==> config.mk <==
export PLATFORM = asap7
export DESIGN_NAME = ft245_sync_if_flat
export DESIGN_NICKNAME = d
export VERILOG_FILES = /design/src/rtl/ft245_sync_if_if.sv /design/src/rtl/ft245_sync_if.sv /design/src/flat_wrapper.sv
export SDC_FILE = /design/constraint.sdc
export NUM_CORES = 1
export LEC_CHECK = 0
export BUFFER_PORTS_ARGS = -buffer_cell BUFx4_ASAP7_75t_R
export CAP_MARGIN = 20
export CORE_ASPECT_RATIO = 1.2
export CORE_MARGIN = 1
export CORE_UTILIZATION = 57
export CORNER = TC
export CTS_CLUSTER_SIZE = 30
export DETAILED_ROUTE_END_ITERATION = 6
export PLACE_DENSITY = 0.8
export SYNTH_ARGS = -nofsm -noshare
export SYNTH_HDL_FRONTEND = slang
export SYNTH_SLANG_ARGS = --single-unit
==> constraint.sdc <==
# times in ps, capacitances in fF
create_clock -name clk -period 475 [get_ports clk]
set_clock_uncertainty 5 [all_clocks]
set_input_delay 71.25 -clock clk [delete_from_list [all_inputs] [get_ports clk]]
set_output_delay 71.25 -clock clk [all_outputs]
set_load 2 [all_outputs]
==> src/rtl/ft245_sync_if_if.sv <==
// Signal bundle between the stream controller, ft245_sync_if and the FT232H pins.
// Latency: none, wiring only.
// Backpressure: carries rd_ready/wr_ready toward the controller and RXF#/TXE# from the chip.
// Ports: command path (read, rd_ready, data_valid, read_data), byte path (write,
// write_data, wr_ready, tx_ovf), chip side (ft_rxf_n, ft_txe_n, ft_data_i/o/oe,
// ft_rd_n, ft_wr_n, ft_oe_n, ft_siwu_n). slave = driver block, master = controller + chip.
interface ft245_sync_if_if;
    logic       read;
    logic       rd_ready;
    logic       data_valid;
    logic [7:0] read_data;
    logic       write;
    logic [7:0] write_data;
    logic       wr_ready;
    logic       tx_ovf;
    logic       ft_rxf_n;
    logic       ft_txe_n;
    logic [7:0] ft_data_i;
    logic [7:0] ft_data_o;
    logic       ft_data_oe;
    logic       ft_rd_n;
    logic       ft_wr_n;
    logic       ft_oe_n;
    logic       ft_siwu_n;

    modport slave (
        input  read, write, write_data, ft_rxf_n, ft_txe_n, ft_data_i,
        output rd_ready, data_valid, read_data, wr_ready, tx_ovf,
               ft_data_o, ft_data_oe, ft_rd_n, ft_wr_n, ft_oe_n, ft_siwu_n
    );

    modport master (
        output read, write, write_data, ft_rxf_n, ft_txe_n, ft_data_i,
        input  rd_ready, data_valid, read_data, wr_ready, tx_ovf,
               ft_data_o, ft_data_oe, ft_rd_n, ft_wr_n, ft_oe_n, ft_siwu_n
    );
endinterface

==> src/rtl/ft245_sync_if.sv <==
// FT232H synchronous-245 byte driver: one-byte command reads, TX skid FIFO drained to the chip.
// Latency: read -> data_valid 4 clk; write -> first ft_wr_n low 2 clk (IDLE, TXE# low).
// Backpressure: wr_ready (registered) drops below 2 free slots; a write into a full FIFO is dropped and sets tx_ovf.
// Ports: clk (FT232H CLKOUT), rst (synchronous, active high), bus (ft245_sync_if_if.slave).
// Optional: define FT_SIWU_EN to pulse ft_siwu_n low once after SIWU_IDLE idle cycles following the last pop.
module ft245_sync_if #(
    parameter int TX_DEPTH  = 4,
    parameter int SIWU_IDLE = 255
) (
    input  logic           clk,
    input  logic           rst,
    ft245_sync_if_if.slave bus
);
    localparam int          AW        = $clog2(TX_DEPTH);
    localparam logic [AW:0] DEPTH_C   = (AW+1)'(TX_DEPTH);
    localparam logic [AW:0] READY_LVL = (AW+1)'(TX_DEPTH - 2);

    typedef enum logic [2:0] {IDLE, WRITE, TURN, RD_OE, RD_DATA, RD_END} state_t;

    state_t        state_q, state_d;
    logic [7:0]    mem_q [TX_DEPTH];
    logic [AW-1:0] wr_ptr_q, rd_ptr_q;
    logic [AW:0]   used_q, used_d;
    logic          rd_pend_q, rd_pend_d;
    logic [7:0]    read_data_q;
    logic          data_valid_q, rd_ready_q, wr_ready_q, tx_ovf_q;
    logic          full, push, pop, capture;
    logic          rd_n, wr_n, oe_n, data_oe;

    assign full   = (used_q == DEPTH_C);
    assign push   = bus.write & ~full;
    // WR# is held low for the whole WRITE state; a cycle with TXE# high is
    // ignored by the chip, so the head byte stays put and is shown again.
    assign pop    = (state_q == WRITE) & ~bus.ft_txe_n;
    assign used_d = used_q + (AW+1)'(push) - (AW+1)'(pop);

    // A failed capture (RXF# high in RD_DATA) keeps the request alive for a retry.
    assign rd_pend_d = bus.read | (rd_pend_q & ~capture);

    always_comb begin
        state_d = state_q;
        rd_n    = 1'b1;
        wr_n    = 1'b1;
        oe_n    = 1'b1;
        data_oe = 1'b0;
        capture = 1'b0;
        case (state_q)
            IDLE: begin
                if (rd_pend_q && !bus.ft_rxf_n)
                    state_d = TURN;
                else if (used_q != '0 && !bus.ft_txe_n)
                    state_d = WRITE;
            end
            WRITE: begin
                data_oe = 1'b1;
                wr_n    = 1'b0;
                // reads win at the next boundary; otherwise keep streaming
                if (rd_pend_q)
                    state_d = TURN;
                else if (used_d != '0 && !bus.ft_txe_n)
                    state_d = WRITE;
                else
                    state_d = IDLE;
            end
            // one dead cycle with nobody driving the bus before OE# falls
            TURN:  state_d = RD_OE;
            RD_OE: begin
                oe_n    = 1'b0;
                state_d = RD_DATA;
            end
            RD_DATA: begin
                oe_n = 1'b0;
                rd_n = 1'b0;
                if (!bus.ft_rxf_n) begin
                    capture = 1'b1;
                    state_d = RD_END;
                end else begin
                    state_d = IDLE;
                end
            end
            RD_END:  state_d = IDLE;
            default: state_d = IDLE;
        endcase
    end

    always_ff @(posedge clk) begin
        if (rst) begin
            state_q      <= IDLE;
            rd_pend_q    <= 1'b0;
            wr_ptr_q     <= '0;
            rd_ptr_q     <= '0;
            used_q       <= '0;
            read_data_q  <= '0;
            data_valid_q <= 1'b0;
            rd_ready_q   <= 1'b0;
            wr_ready_q   <= 1'b0;
            tx_ovf_q     <= 1'b0;
        end else begin
            state_q      <= state_d;
            rd_pend_q    <= rd_pend_d;
            used_q       <= used_d;
            if (push) wr_ptr_q <= wr_ptr_q + AW'(1);
            if (pop)  rd_ptr_q <= rd_ptr_q + AW'(1);
            if (capture) read_data_q <= bus.ft_data_i;
            data_valid_q <= capture;
            rd_ready_q   <= ~bus.ft_rxf_n & ((state_q == IDLE) | (state_q == WRITE))
                            & ~rd_pend_q & ~bus.read;
            // room for 2 keeps one write in flight after wr_ready falls
            wr_ready_q   <= (used_d <= READY_LVL);
            if (bus.write & full) tx_ovf_q <= 1'b1;
        end
    end

    always_ff @(posedge clk) begin
        if (push) mem_q[wr_ptr_q] <= bus.write_data;
    end

`ifdef FT_SIWU_EN
    localparam logic [7:0] SIWU_C = 8'(SIWU_IDLE);
    logic [7:0] siwu_cnt_q;
    logic       siwu_arm_q, siwu_n_q;

    // Armed by every pop; counts consecutive IDLE+empty cycles and fires once.
    always_ff @(posedge clk) begin
        if (rst) begin
            siwu_cnt_q <= '0;
            siwu_arm_q <= 1'b0;
            siwu_n_q   <= 1'b1;
        end else begin
            siwu_n_q <= 1'b1;
            if (pop) begin
                siwu_arm_q <= 1'b1;
                siwu_cnt_q <= '0;
            end else if (push || used_q != '0 || state_q != IDLE) begin
                siwu_cnt_q <= '0;
            end else if (siwu_arm_q) begin
                if (siwu_cnt_q + 8'd1 == SIWU_C) begin
                    siwu_n_q   <= 1'b0;
                    siwu_arm_q <= 1'b0;
                    siwu_cnt_q <= '0;
                end else begin
                    siwu_cnt_q <= siwu_cnt_q + 8'd1;
                end
            end
        end
    end
    assign bus.ft_siwu_n = siwu_n_q;
`else
    assign bus.ft_siwu_n = 1'b1;
`endif

    assign bus.ft_rd_n    = rd_n;
    assign bus.ft_wr_n    = wr_n;
    assign bus.ft_oe_n    = oe_n;
    assign bus.ft_data_oe = data_oe;
    assign bus.ft_data_o  = (state_q == WRITE) ? mem_q[rd_ptr_q] : 8'h00;
    assign bus.read_data  = read_data_q;
    assign bus.data_valid = data_valid_q;
    assign bus.rd_ready   = rd_ready_q;
    assign bus.wr_ready   = wr_ready_q;
    assign bus.tx_ovf     = tx_ovf_q;
endmodule

==> src/flat_wrapper.sv <==
// flat-port wrapper written by rule: the top's interface ports become plain ports
module ft245_sync_if_flat 
#(
    parameter int TX_DEPTH  = 4,
    parameter int SIWU_IDLE = 255
)
  (clk, rst, bus_read, bus_write, bus_write_data, bus_ft_rxf_n, bus_ft_txe_n, bus_ft_data_i, bus_rd_ready, bus_data_valid, bus_read_data, bus_wr_ready, bus_tx_ovf, bus_ft_data_o, bus_ft_data_oe, bus_ft_rd_n, bus_ft_wr_n, bus_ft_oe_n, bus_ft_siwu_n);
  ft245_sync_if_if bus_i ();
  input  logic clk;
  input  logic rst;
  input wire logic [$bits(bus_i.read)-1:0] bus_read;
  input wire logic [$bits(bus_i.write)-1:0] bus_write;
  input wire logic [$bits(bus_i.write_data)-1:0] bus_write_data;
  input wire logic [$bits(bus_i.ft_rxf_n)-1:0] bus_ft_rxf_n;
  input wire logic [$bits(bus_i.ft_txe_n)-1:0] bus_ft_txe_n;
  input wire logic [$bits(bus_i.ft_data_i)-1:0] bus_ft_data_i;
  output wire logic [$bits(bus_i.rd_ready)-1:0] bus_rd_ready;
  output wire logic [$bits(bus_i.data_valid)-1:0] bus_data_valid;
  output wire logic [$bits(bus_i.read_data)-1:0] bus_read_data;
  output wire logic [$bits(bus_i.wr_ready)-1:0] bus_wr_ready;
  output wire logic [$bits(bus_i.tx_ovf)-1:0] bus_tx_ovf;
  output wire logic [$bits(bus_i.ft_data_o)-1:0] bus_ft_data_o;
  output wire logic [$bits(bus_i.ft_data_oe)-1:0] bus_ft_data_oe;
  output wire logic [$bits(bus_i.ft_rd_n)-1:0] bus_ft_rd_n;
  output wire logic [$bits(bus_i.ft_wr_n)-1:0] bus_ft_wr_n;
  output wire logic [$bits(bus_i.ft_oe_n)-1:0] bus_ft_oe_n;
  output wire logic [$bits(bus_i.ft_siwu_n)-1:0] bus_ft_siwu_n;
  assign bus_i.read = bus_read;
  assign bus_i.write = bus_write;
  assign bus_i.write_data = bus_write_data;
  assign bus_i.ft_rxf_n = bus_ft_rxf_n;
  assign bus_i.ft_txe_n = bus_ft_txe_n;
  assign bus_i.ft_data_i = bus_ft_data_i;
  assign bus_rd_ready = bus_i.rd_ready;
  assign bus_data_valid = bus_i.data_valid;
  assign bus_read_data = bus_i.read_data;
  assign bus_wr_ready = bus_i.wr_ready;
  assign bus_tx_ovf = bus_i.tx_ovf;
  assign bus_ft_data_o = bus_i.ft_data_o;
  assign bus_ft_data_oe = bus_i.ft_data_oe;
  assign bus_ft_rd_n = bus_i.ft_rd_n;
  assign bus_ft_wr_n = bus_i.ft_wr_n;
  assign bus_ft_oe_n = bus_i.ft_oe_n;
  assign bus_ft_siwu_n = bus_i.ft_siwu_n;
  ft245_sync_if #(.TX_DEPTH(TX_DEPTH), .SIWU_IDLE(SIWU_IDLE)) u_core (.clk(clk), .rst(rst), .bus(bus_i));
endmodule
# Yosys cells after proc, flatten, opt, wreduce, memory -nomap -nowiden
# Memory sizes are Yosys's and may differ from the RTL's. A register that Yosys moved wholly into a read port is not among the register bits.
# Index checks and enable logic that the tools add are counted.
dict set report op_classes {
  add_sub_neg 4
  magnitude_cmp 1
  eq_ne 6
  mux 17
  bitwise 15
  n_reduce_logical 9
}
# operator count
set ops {}
lappend ops {{$pmux W3 S5} 1}
lappend ops {{$mux W3} 4}
lappend ops {{$mux W1} 9}
lappend ops {{$mux W8} 1}
lappend ops {{$and A1 B1 Y1} 7}
lappend ops {{$eq A3 B2 Y1 const B} 2}
lappend ops {{$eq A3 B3 Y1 const B} 2}
lappend ops {{$not A1 Y1} 6}
lappend ops {{$reduce_bool A3 Y1} 2}
lappend ops {{$add A2 B1 Y2 const B} 2}
lappend ops {{$mux W2} 2}
lappend ops {{$add A3 B1 Y3} 1}
lappend ops {{$eq A3 B1 Y1 const B} 1}
lappend ops {{$le A3 B2 Y1 const B} 1}
lappend ops {{$logic_and A1 B1 Y1} 3}
lappend ops {{$logic_not A3 Y1} 1}
lappend ops {{$ne A3 B1 Y1 const B} 1}
lappend ops {{$sub A3 B1 Y3} 1}
lappend ops {{$logic_not A1 Y1} 2}
lappend ops {{$or A1 B1 Y1} 2}
lappend ops {{$reduce_or A2 Y1} 1}
dict set report totals {
  regBits 23
  mem_bits_rw 32
  in_bits 22
  out_inout_bits 25
  word_cells 63
  n_memories 1
}
# name depth width rd rd_ports_with_merged_regs wr line_no
set mem_list {}
lappend mem_list {u_core.mem_q 4 8 1 1 1 ft245_sync_if.sv:21} ;# logic [7:0] mem_q [TX_DEPTH];

# Depth between registers and ports, before layout
# Gate-level depths: netlist of run 1.
dict set report logic_depth {
  ltp_word 10
  mapped_depth 12
  depth_no_buf 10
}

# Least setup slack after synthesis of run 1
# No wires, ideal clock.
dict set report synth_timing {
  path_type {register to register}
  start {register u_core.state_q[1]}
  end {register u_core.state_q[0]}
  setup_ps 17.7
  arrival_ps 336.8
  t_required_ps 452.3
  path_slack_ps 115.4
  stages_incl_launch_ff 11
  n_path_buf 0
  period_less_slack_ps 359.6
  path_cell_list {DFFHQNx1 > NAND2x1 > OR3x1 > XOR2x2 > NAND2x1 > FAx1 > XNOR2x2 > XNOR2x2 > AND2x2 > AOI211x1 > OA21x2}
}
dict set report synth_between {
  elab_chain_cells 8
  elab_cells_between_ends 13
  classes_between {add/sub (1); eq/ne (5); mux (3); bitwise (1); reduce/logical (3)}
}
# element line_no
set synth_lines {}
lappend synth_lines {{start, declared} ft245_sync_if.sv:20} ;# state_t state_q, state_d;
lappend synth_lines {{start signal, assigned} ft245_sync_if.sv:99} ;# state_q <= state_d;
lappend synth_lines {{$eq A3 B1 Y1} {ft245_sync_if.sv:34, ft245_sync_if.sv:47}}
lappend synth_lines {{$and A1 B1 Y1} ft245_sync_if.sv:34} ;# assign pop = (state_q == WRITE) & ~bus.ft_txe_n;
lappend synth_lines {{$sub A3 B1 Y3} ft245_sync_if.sv:35} ;# assign used_d = used_q + (AW+1)'(push) - (AW+1)'(pop);
lappend synth_lines {{$reduce_bool A3 Y1} ft245_sync_if.sv:60} ;# else if (used_d != '0 && !bus.ft_txe_n)
lappend synth_lines {{$logic_and A1 B1 Y1} ft245_sync_if.sv:60}
lappend synth_lines {{$mux W1} ft245_sync_if.sv:60}
lappend synth_lines {{$mux W3} ft245_sync_if.sv:58} ;# if (rd_pend_q)
lappend synth_lines {{$pmux W3 S5} ft245_sync_if.sv:47} ;# case (state_q)
# Several ways; a longest one is shown, not always the timed one.
# A chain may end at the register's enable or synchronous reset.

# Worst setup path in the final report of run 1
dict set report layout_timing {
  start {register u_core.state_q[2]}
  end {register u_core.state_q[0]}
}
# Same word-level chain as after synthesis.

==> results of run 1 <==
## per-stage QoR
stage                     setup slack, ps  utilization [%]
after detailed placement             95.4             64.7
after global routing                 87.1             66.8
final                                97.8             66.8
after floorplan                       115                -
after global placement               97.2             64.7
after CTS                            97.4             66.8
## area by class of cell
class | count | area, um^2 | area share (%)
clock buffers | 10 | 0.860 | 1.93
clock inverters | 6 | 0.496 | 1.11
inverters | 42 | 1.85 | 4.15
tie cells | 1 | 0.0437 | 0.0980
repair buffers | 46 | 4.68 | 10.5
well taps | 66 | 1.92 | 4.31
flip-flops and latches | 57 | 16.6 | 37.2
multi-input cells | 182 | 18.2 | 40.7
## worst max-delay path, stage by stage (launching register included)
cell	delay (ps)
DFFHQNx1	74
NAND2x1	22
OR3x1	51
XOR2x2	44
NAND2x1	11
FAx1	25
XNOR2x2	41
XNOR2x2	30
AND2x2	22
AOI211x1	14
OA21x2	26
## metal layers
layer  share of wire (%)  global-route usage, %  vias up
M5                   4.5                   3.88        0
M3                    49                   14.9      123
M2                    37                   15.6     1339
M1                     -                      -     1066
M7                     0                      0        -
M4                   9.7                   3.68       30
M6                     0                      0        0
## cell usage after synthesis, drive strengths merged (2+ instances only)
cell and n:
OAI21 3, AND4 11, DFFHQN 57, AO21 34, NOR2 28, XNOR2 6
AND3 10, XOR2 2, BUF 19, OR2 2, AND2 7, INV 42
OA21 12, OA211 27, OR3 5, NAND2 29, AOI21 2
## state kept, by name, summed over array words and instances (netlist names), named ones only
| register | cells |
|---|---|
| u_core.mem_q | 32 |
| u_core.bus.read_data | 8 |
| u_core.state_q | 3 |
| u_core.used_q | 3 |
| u_core.rd_ptr_q | 2 |
| u_core.wr_ptr_q | 2 |
| u_core.bus.data_valid | 1 |
| u_core.bus.rd_ready | 1 |
| u_core.bus.tx_ovf | 1 |
| u_core.bus.wr_ready | 1 |
| u_core.rd_pend_q | 1 |
## path summary, 6_finish.rpt
check,startpoint,endpoint,slack [ps],cells after the start
worst min-delay path,rst,u_core.used_q[2]$_SDFF_PP0_,21,2
worst min register to register,u_core.mem_q[3][3]$_DFFE_PP_,u_core.mem_q[3][3]$_DFFE_PP_,59,2
worst max-delay path,u_core.state_q[2]$_SDFFE_PP0P_,u_core.state_q[0]$_SDFFE_PP0P_,98,10
worst max register to register,u_core.state_q[2]$_SDFFE_PP0P_,u_core.state_q[0]$_SDFFE_PP0P_,98,10
## power by group
group | internal, uW | leakage, uW | switching, uW
sequential | 224 | 0.0129 | 39.3
clock | 33.7 | 0.00148 | 57.6
combinational | 117 | 0.0257 | 82.7
total | 375 | 0.0400 | 180
## cell families (layout without fill, tap and decap cells)
family | after synthesis | count (layout)
buffers and inverters | 61 | 104
XOR/XNOR | 8 | 8
AO/OA/AOI/OAI | 79 | 79
AND/OR/NAND/NOR | 94 | 94
adder cells (fa/ha/maj) | 1 | 1
flip-flops | 57 | 57
other | 1 | 1
==> metrics.txt, run 1 <==
cells after synthesis 301; # clock sinks 57; unique cell type count in the Yosys netlist 29; FMAX 2650 MHz; Compound-Gate Fraction of Synth Area 21.0%; Seq/Total Area, Yosys 42.6%; simple-gate share of the synthesized area 21.7%; CP endpoint kind flip-flop; Adder-Cell Fraction of Synth Area 0.523%; most frequent cells in the layout DFFHQNx1, BUFx4, INVx1; # resized after CTS 0; final setup violation count 0; Tcrit/Tclk final 79.4%; XOR/XNOR Fraction of Synth Area 3.28%; Nets 362; final cell count without fillers 410; DR vias 2,558; Post-CTS Setup Repair Bufs 0; Synth top area share 42.6%; critical path fanouts, max 6; DR WL M4 60 um; Yosys warnings 1; Via density 6.24; ys flop type DFFHQNx1; Max Cap Viol 0; M2 wire length 230 um; die width 9.56 um; Num CTS Buffers 9; ys async rst share 0%; largest net degree at the start of global routing 33; DP Area 43.3 um^2; Syn Area/Cell 0.130 um^2; RSZ-0062 raised after global routing false; first-pass GRT wire length 1.03 mm; layout cell share with drive strength beyond 1 36.6%; dominant cells by area after synthesis DFFHQNx1, OA211x2, AO21x1, NAND2x1, NOR2x1; Routed Antenna Nets 0; synthesized area 39.1 um^2; global route overflow 0; Rel. slew slack 51.3%; placer congestion estimate 0.533; Worst EP required 520 ps; Hold Buf Count CTS 0; Slew @ Worst Pin 156 ps; WL final 620 um; H-Tree Depth 3; Critical Path AT 422 ps; worst min-delay path class input port to flip-flop; total power 555 uW; CTS tree done; synth-to-layout area growth 14.3%; Mapped Nets 324; Final Hold Fails 0; clk root buf BUFx2; commonest non-fill, non-tap cell in the layout DFFHQNx1; status finished, final reports clean; largest family of logic cells by synthesized area simple AND/OR/NAND/NOR gates; Antenna Cells 0; initial DRC count 39; wire per inst 1.51 um; synthesized flop and latch total 57; Fin Setup TNS 0 ps; die height 11.1 um; design area 44.6 um^2; VDD IR max 2730 uV; # port buffers 45; # fillers 361; wire length on M3 302 um; Core Area 66.9 um^2; clock transition at the registers of the reported paths 32 ps; Pleak 0.0400 uW; post-synth top area cell DFFHQNx1; Initial Utilization 58.4%; CP startpoint kind flip-flop; Clock Latency Late Sink 62 ps; maximum root-to-sink buffer count 2; dpl hpwl 442 um; Tmin final 377 ps; IO Pins 47; Hold Slack 21.5 ps; placed cells 394; Pwr Density 12,400 nW/um^2; vias in the first global route 2,444; DRC viols 0; Slew Viols, Final 0; FP Rows 33; GRT Total Usage 7.71%; DR pass1 iterations 4; die area 106 um^2; kind of critical path flip-flop to flip-flop
Power figures use the tool's default switching activity.
==> run 2: changes to the inputs <==
==> constraint.sdc (replaced) <==
# times in ps, capacitances in fF
create_clock -name clk -period 350 [get_ports clk]
set_clock_uncertainty 5 [all_clocks]
set_input_delay 52.5 -clock clk [delete_from_list [all_inputs] [get_ports clk]]
set_output_delay 52.5 -clock clk [all_outputs]
set_load 2 [all_outputs]
==> metrics.txt, run 2 (synthesized netlist as in run 1, its figures left out) <==
status finished, final reports clean; layout cell share with drive strength beyond 1 39.0% (+2.4 points); critical path, cell by cell NAND2x1 -> OR3x2 -> XOR2x2 -> NAND2x1 -> FAx1 -> XNOR2x2 -> XNOR2x2 -> AND2x2 -> AOI211x1 -> OA21x2; maximum root-to-sink buffer count 2 (unchanged); critical path fanouts, max 3 (-3); Slew @ Worst Pin 154 ps (-1.44 ps); Pleak 0.0422 uW (+5.6%); RSZ-0062 raised after global routing false; VDD IR max 3520 uV (+29%); Fin Setup TNS 0 ps (unchanged); die area 106 um^2 (unchanged); DRC viols 0 (unchanged); total power 776 uW (+40%); Clock Latency Late Sink 60 ps (-2 ps); # port buffers 45 (unchanged); clock transition at the registers of the reported paths 29 ps (-2 ps); Hold Buf Count CTS 0 (unchanged); final setup violation count 0 (unchanged); DR vias 2,637 (+3.1%); initial DRC count 51 (+31%); Slowest-stage cell, CP DFFHQNx1; CP endpoint kind flip-flop; worst min-delay path class input port to flip-flop; die height 11.1 um (unchanged); largest net degree at the start of global routing 33 (unchanged); first-pass GRT wire length 1.06 mm (+2.7%); Max Cap Viol 0 (unchanged); synth-to-layout area growth 17.5%; final cell count without fillers 422 (+2.9%); IO Pins 47 (unchanged); final core utilization 68.6% (+1.9 points); CP max stage delay 61 ps (-13 ps); Post-CTS Setup Repair Bufs 0 (unchanged); die width 9.56 um (unchanged); commonest non-fill, non-tap cell in the layout DFFHQNx1; Antenna Cells 0 (unchanged); Num CTS Buffers 9 (unchanged); FP Rows 33 (unchanged); placed cells 406 (+3.0%); # clock sinks 57 (unchanged); Tcrit/Tclk final 95.6% (+16 points); global route overflow 0 (unchanged); most frequent cells in the layout DFFHQNx1, BUFx4, INVx1; # fillers 363 (+0.55%); placer congestion estimate 0.525 (-1.4%); Via density 6.25 (+0.16%); CTS tree done; Nets 374 (+3.3%); wire per inst 1.51 um (+0.13%); GRT Total Usage 7.84% (+0.12 points); most flop-heavy register u_core.mem_q; Initial Utilization 58.4% (unchanged); Rel. slew slack 51.8% (+0.45 points); Tmin final 335 ps (-42.4 ps); CP startpoint kind flip-flop; Worst EP required 394 ps (-126 ps); Core Area 66.9 um^2 (unchanged); # resized after CTS 0 (unchanged); H-Tree Depth 3 (unchanged); Pwr Density 16,900 nW/um^2 (+36%); Final Hold Fails 0 (unchanged); Hold Slack 6.67 ps (-14.8 ps); Slew Viols, Final 0 (unchanged); FMAX 2990 MHz (+13%); clk root buf BUFx2; max FFs per register 32 (unchanged); Routed Antenna Nets 0 (unchanged); dpl hpwl 456 um (+3.1%); WL final 639 um (+3.1%); vias in the first global route 2,566 (+5.0%); kind of critical path flip-flop to flip-flop; Critical Path AT 378 ps (-44 ps); DR pass1 iterations 4 (unchanged)
## run 2: path summary, 6_finish.rpt
| path | startpoint | endpoint | slack (ps) | cells after the start |
|---|---|---|---|---|
| min reg2reg | u_core.rd_ptr_q[0]$_SDFFE_PP0P_ | flip-flop | 59 | 2 |
| min | rst | u_core.used_q[2]$_SDFF_PP0_ | 7 | 2 |
| max reg2reg | u_core.state_q[1]$_SDFFE_PP0P_ | u_core.state_q[0]$_SDFFE_PP0P_ | 15 | 10 |
| max | u_core.state_q[1]$_SDFFE_PP0P_ | u_core.state_q[0]$_SDFFE_PP0P_ | 15 | 10 |
## run 2: critical path: cells and delay by family, from the launching register on
kind / cells / cell delay (ps)
xor gates and xnor gates: 3 / 106
and+or+nand+nor: 4 / 89
DFF: 1 / 61
adders and majority gates: 1 / 24
AOI/OAI and AO/OA: 2 / 38
## run 2: layout make-up
type                       count  area (um^2)  area share [%]
timing repair buffer          58         5.79            12.6
multi-input combinational    182         18.2            39.6
clock inverter                 1       0.0729           0.159
sequential                    57         16.6            36.2
tie                            1       0.0437          0.0953
inverter                      42         1.85            4.04
clock buffer                  15         1.40            3.05
tap                           66         1.92            4.19
## run 2: where the power goes
group / total, uW / switching [uW] / internal [uW]
Combinational: 294 / 123 / 170
Clock: 131 / 67.4 / 63.9
Sequential: 351 / 46.1 / 305
Total: 776 / 237 / 539
## run 2: metal layers
| layer | part of all wire (%) | global-route usage (%) | vias to the layer above | routed length (um) |
|---|---|---|---|---|
| M4 | 8.8 | 3.13 | 32 | 56 |
| M7 | 0 | 0 | - | 0 |
| M5 | 4.4 | 3.72 | 0 | 28 |
| M2 | 37 | 15.2 | 1386 | 236 |
| M1 | - | - | 1090 | - |
| M3 | 50 | 16.2 | 129 | 318 |
| M6 | 0 | 0 | 0 | 0 |
## run 2: metrics by stage
step | worst slack [ps] | instance area (um^2)
5_1_grt | 5.72 | 45.9
2_1_floorplan | -3.33 | 39.1
6_report | 15.3 | 45.9
3_3_place_gp | 14.6 | 44.4
4_1_cts | 16.1 | 45.9
3_5_place_dp | 13.2 | 44.4
==> run 3: changes to the inputs <==
--- a/config.mk
+++ b/config.mk
@@ -13,7 +13,7 @@
 export CORNER = TC
 export CTS_CLUSTER_SIZE = 30
 export DETAILED_ROUTE_END_ITERATION = 6
-export PLACE_DENSITY = 0.8
+export PLACE_DENSITY_LB_ADDON = 0.05
 export SYNTH_ARGS = -nofsm -noshare
 export SYNTH_HDL_FRONTEND = slang
 export SYNTH_SLANG_ARGS = --single-unit
==> metrics.txt, run 3 (synthesized netlist as in run 1, its figures left out) <==
critical path fanouts, max 32 (+29); total power 790 uW (+1.9%); commonest non-fill, non-tap cell in the layout DFFHQNx1; design area 46.1 um^2 (+0.38%); Tmin final 338 ps (+2.90 ps); kind of critical path flip-flop to output pin; CP endpoint kind output pin; DRC viols 0 (unchanged); Multi-input gate area 18.2 um^2 (unchanged); IO Pins 47 (unchanged); final setup violation count 0 (unchanged); Routed Antenna Nets 0 (unchanged); final core utilization 68.9% (+0.26 points); maximum root-to-sink buffer count 2 (unchanged); global route overflow 0 (unchanged); Tcrit/Tclk final 96.5% (+0.83 points); most frequent cells in the layout DFFHQNx1, BUFx4, INVx1; setup ws final 12.4 ps (-2.90 ps); clk root buf BUFx2; DP Area 44.4 um^2 (unchanged); Max Cap Viol 0 (unchanged); die area 106 um^2 (unchanged); clock transition at the registers of the reported paths 29 ps (about the same); status finished, final reports clean; placer congestion estimate 0.544 (+3.5%); CTS tree done; first-pass GRT wire length 1.10 mm (+3.8%); Slew @ Worst Pin 157 ps (+3.16 ps); Worst EP required 293 ps (-101 ps); # resized after CTS 0 (unchanged); FMAX 2960 MHz (-0.86%); Hold Buf Count CTS 0 (unchanged); Post-CTS Setup Repair Bufs 0 (unchanged); max FFs per register 32 (unchanged); Reg2Reg Setup Slack 12 ps (-3 ps); Final Hold Fails 0 (unchanged); Register Area 16.6 um^2 (unchanged); RSZ-0062 raised after global routing false; # port buffers 45 (unchanged); die width 9.56 um (unchanged); Via density 6.37 (+1.9%); final cell count without fillers 422 (unchanged); Pwr Density 17,200 nW/um^2 (+1.5%); DR vias 2,688 (+1.9%); Num CTS Buffers 9 (unchanged); Clock Latency Late Sink 61 ps (about the same); vias in the first global route 2,580 (+0.55%); most flop-heavy register u_core.mem_q; largest net degree at the start of global routing 33 (unchanged); FP Rows 33 (unchanged); wire length on M3 335 um (+5.3%); Pleak 0.0425 uW (+0.71%); Nets 374 (unchanged); Worst Setup Slack post-DPL 10.5 ps (-2.73 ps); WL final 665 um (+4.1%); layout cell share with drive strength beyond 1 39.0% (unchanged); placed cells 406 (unchanged); # fillers 364 (+0.28%); die height 11.1 um (unchanged); synth-to-layout area growth 17.9%; DR pass1 iterations 2 (-2); CP startpoint kind flip-flop; dpl hpwl 464 um (+1.8%); DR WL M4 49 um (-13%); Critical Path AT 280 ps (-98 ps); Slew Viols, Final 0 (unchanged); Initial Utilization 58.4% (unchanged); Rel. slew slack 50.8% (-0.99 points); worst min-delay path class input port to flip-flop; Core Area 66.9 um^2 (unchanged); initial DRC count 35 (-31%); # clock sinks 57 (unchanged); M2 wire length 248 um (+5.1%); H-Tree Depth 3 (unchanged); R2R depth 10 (unchanged); Hold Path Depth 2 (unchanged); Antenna Cells 0 (unchanged); VDD IR max 3950 uV (+12%); wire per inst 1.58 um (+4.1%); GRT Total Usage 8.26% (+0.43 points)
run 3: power by group:
group / internal [uW] / switching [uW] / total [uW] / leakage (uW)
Combinational: 170 / 123 / 293 / 0.0277
Clock: 77.0 / 68.5 / 146 / 0.00194
Sequential: 305 / 46.8 / 351 / 0.0129
run 3: metrics by stage:
step                hold slack, ps  TNS, ps
finish                        5.59        0
global placement              59.9        0
CTS                           3.01        0
global route                 0.326        0
detailed placement            60.2        0
floorplan                     44.7    -3.33
run 3: metal layers:
metal,track usage [%],vias up,part of all wire [%]
M3,16.7,123,50
M4,3.05,38,7.4
M2,16.8,1437,37
M5,3.88,0,4.8
M6,0,0,0
M1,-,1090,-
M7,0,-,0
run 3: final timing paths:
kind,start,to
setup / recovery,flip-flop,bus_ft_data_o[6]
hold / removal,rst,u_core.used_q[2]$_SDFF_PP0_
setup reg to reg,u_core.state_q[2]$_SDFFE_PP0P_,u_core.state_q[0]$_SDFFE_PP0P_
hold reg to reg,u_core.mem_q[3][0]$_DFFE_PP_,u_core.mem_q[3][0]$_DFFE_PP_
run 3: layout make-up:
type	instances	share of cell area, %
repair buffers	58	12.6
multi-input cells	182	39.5
inverters	42	4.02
clock buffers	16	3.58
flip-flops and latches	57	36.1
tie cells	1	0.0950
well taps	66	4.18
run 3: critical path, stage by stage (launching register included):
cell and delay, ps:
DFFHQNx1 54, BUFx3 48, NAND2x1 16, OA211x2 39, OA21x2 24, BUFx4 26
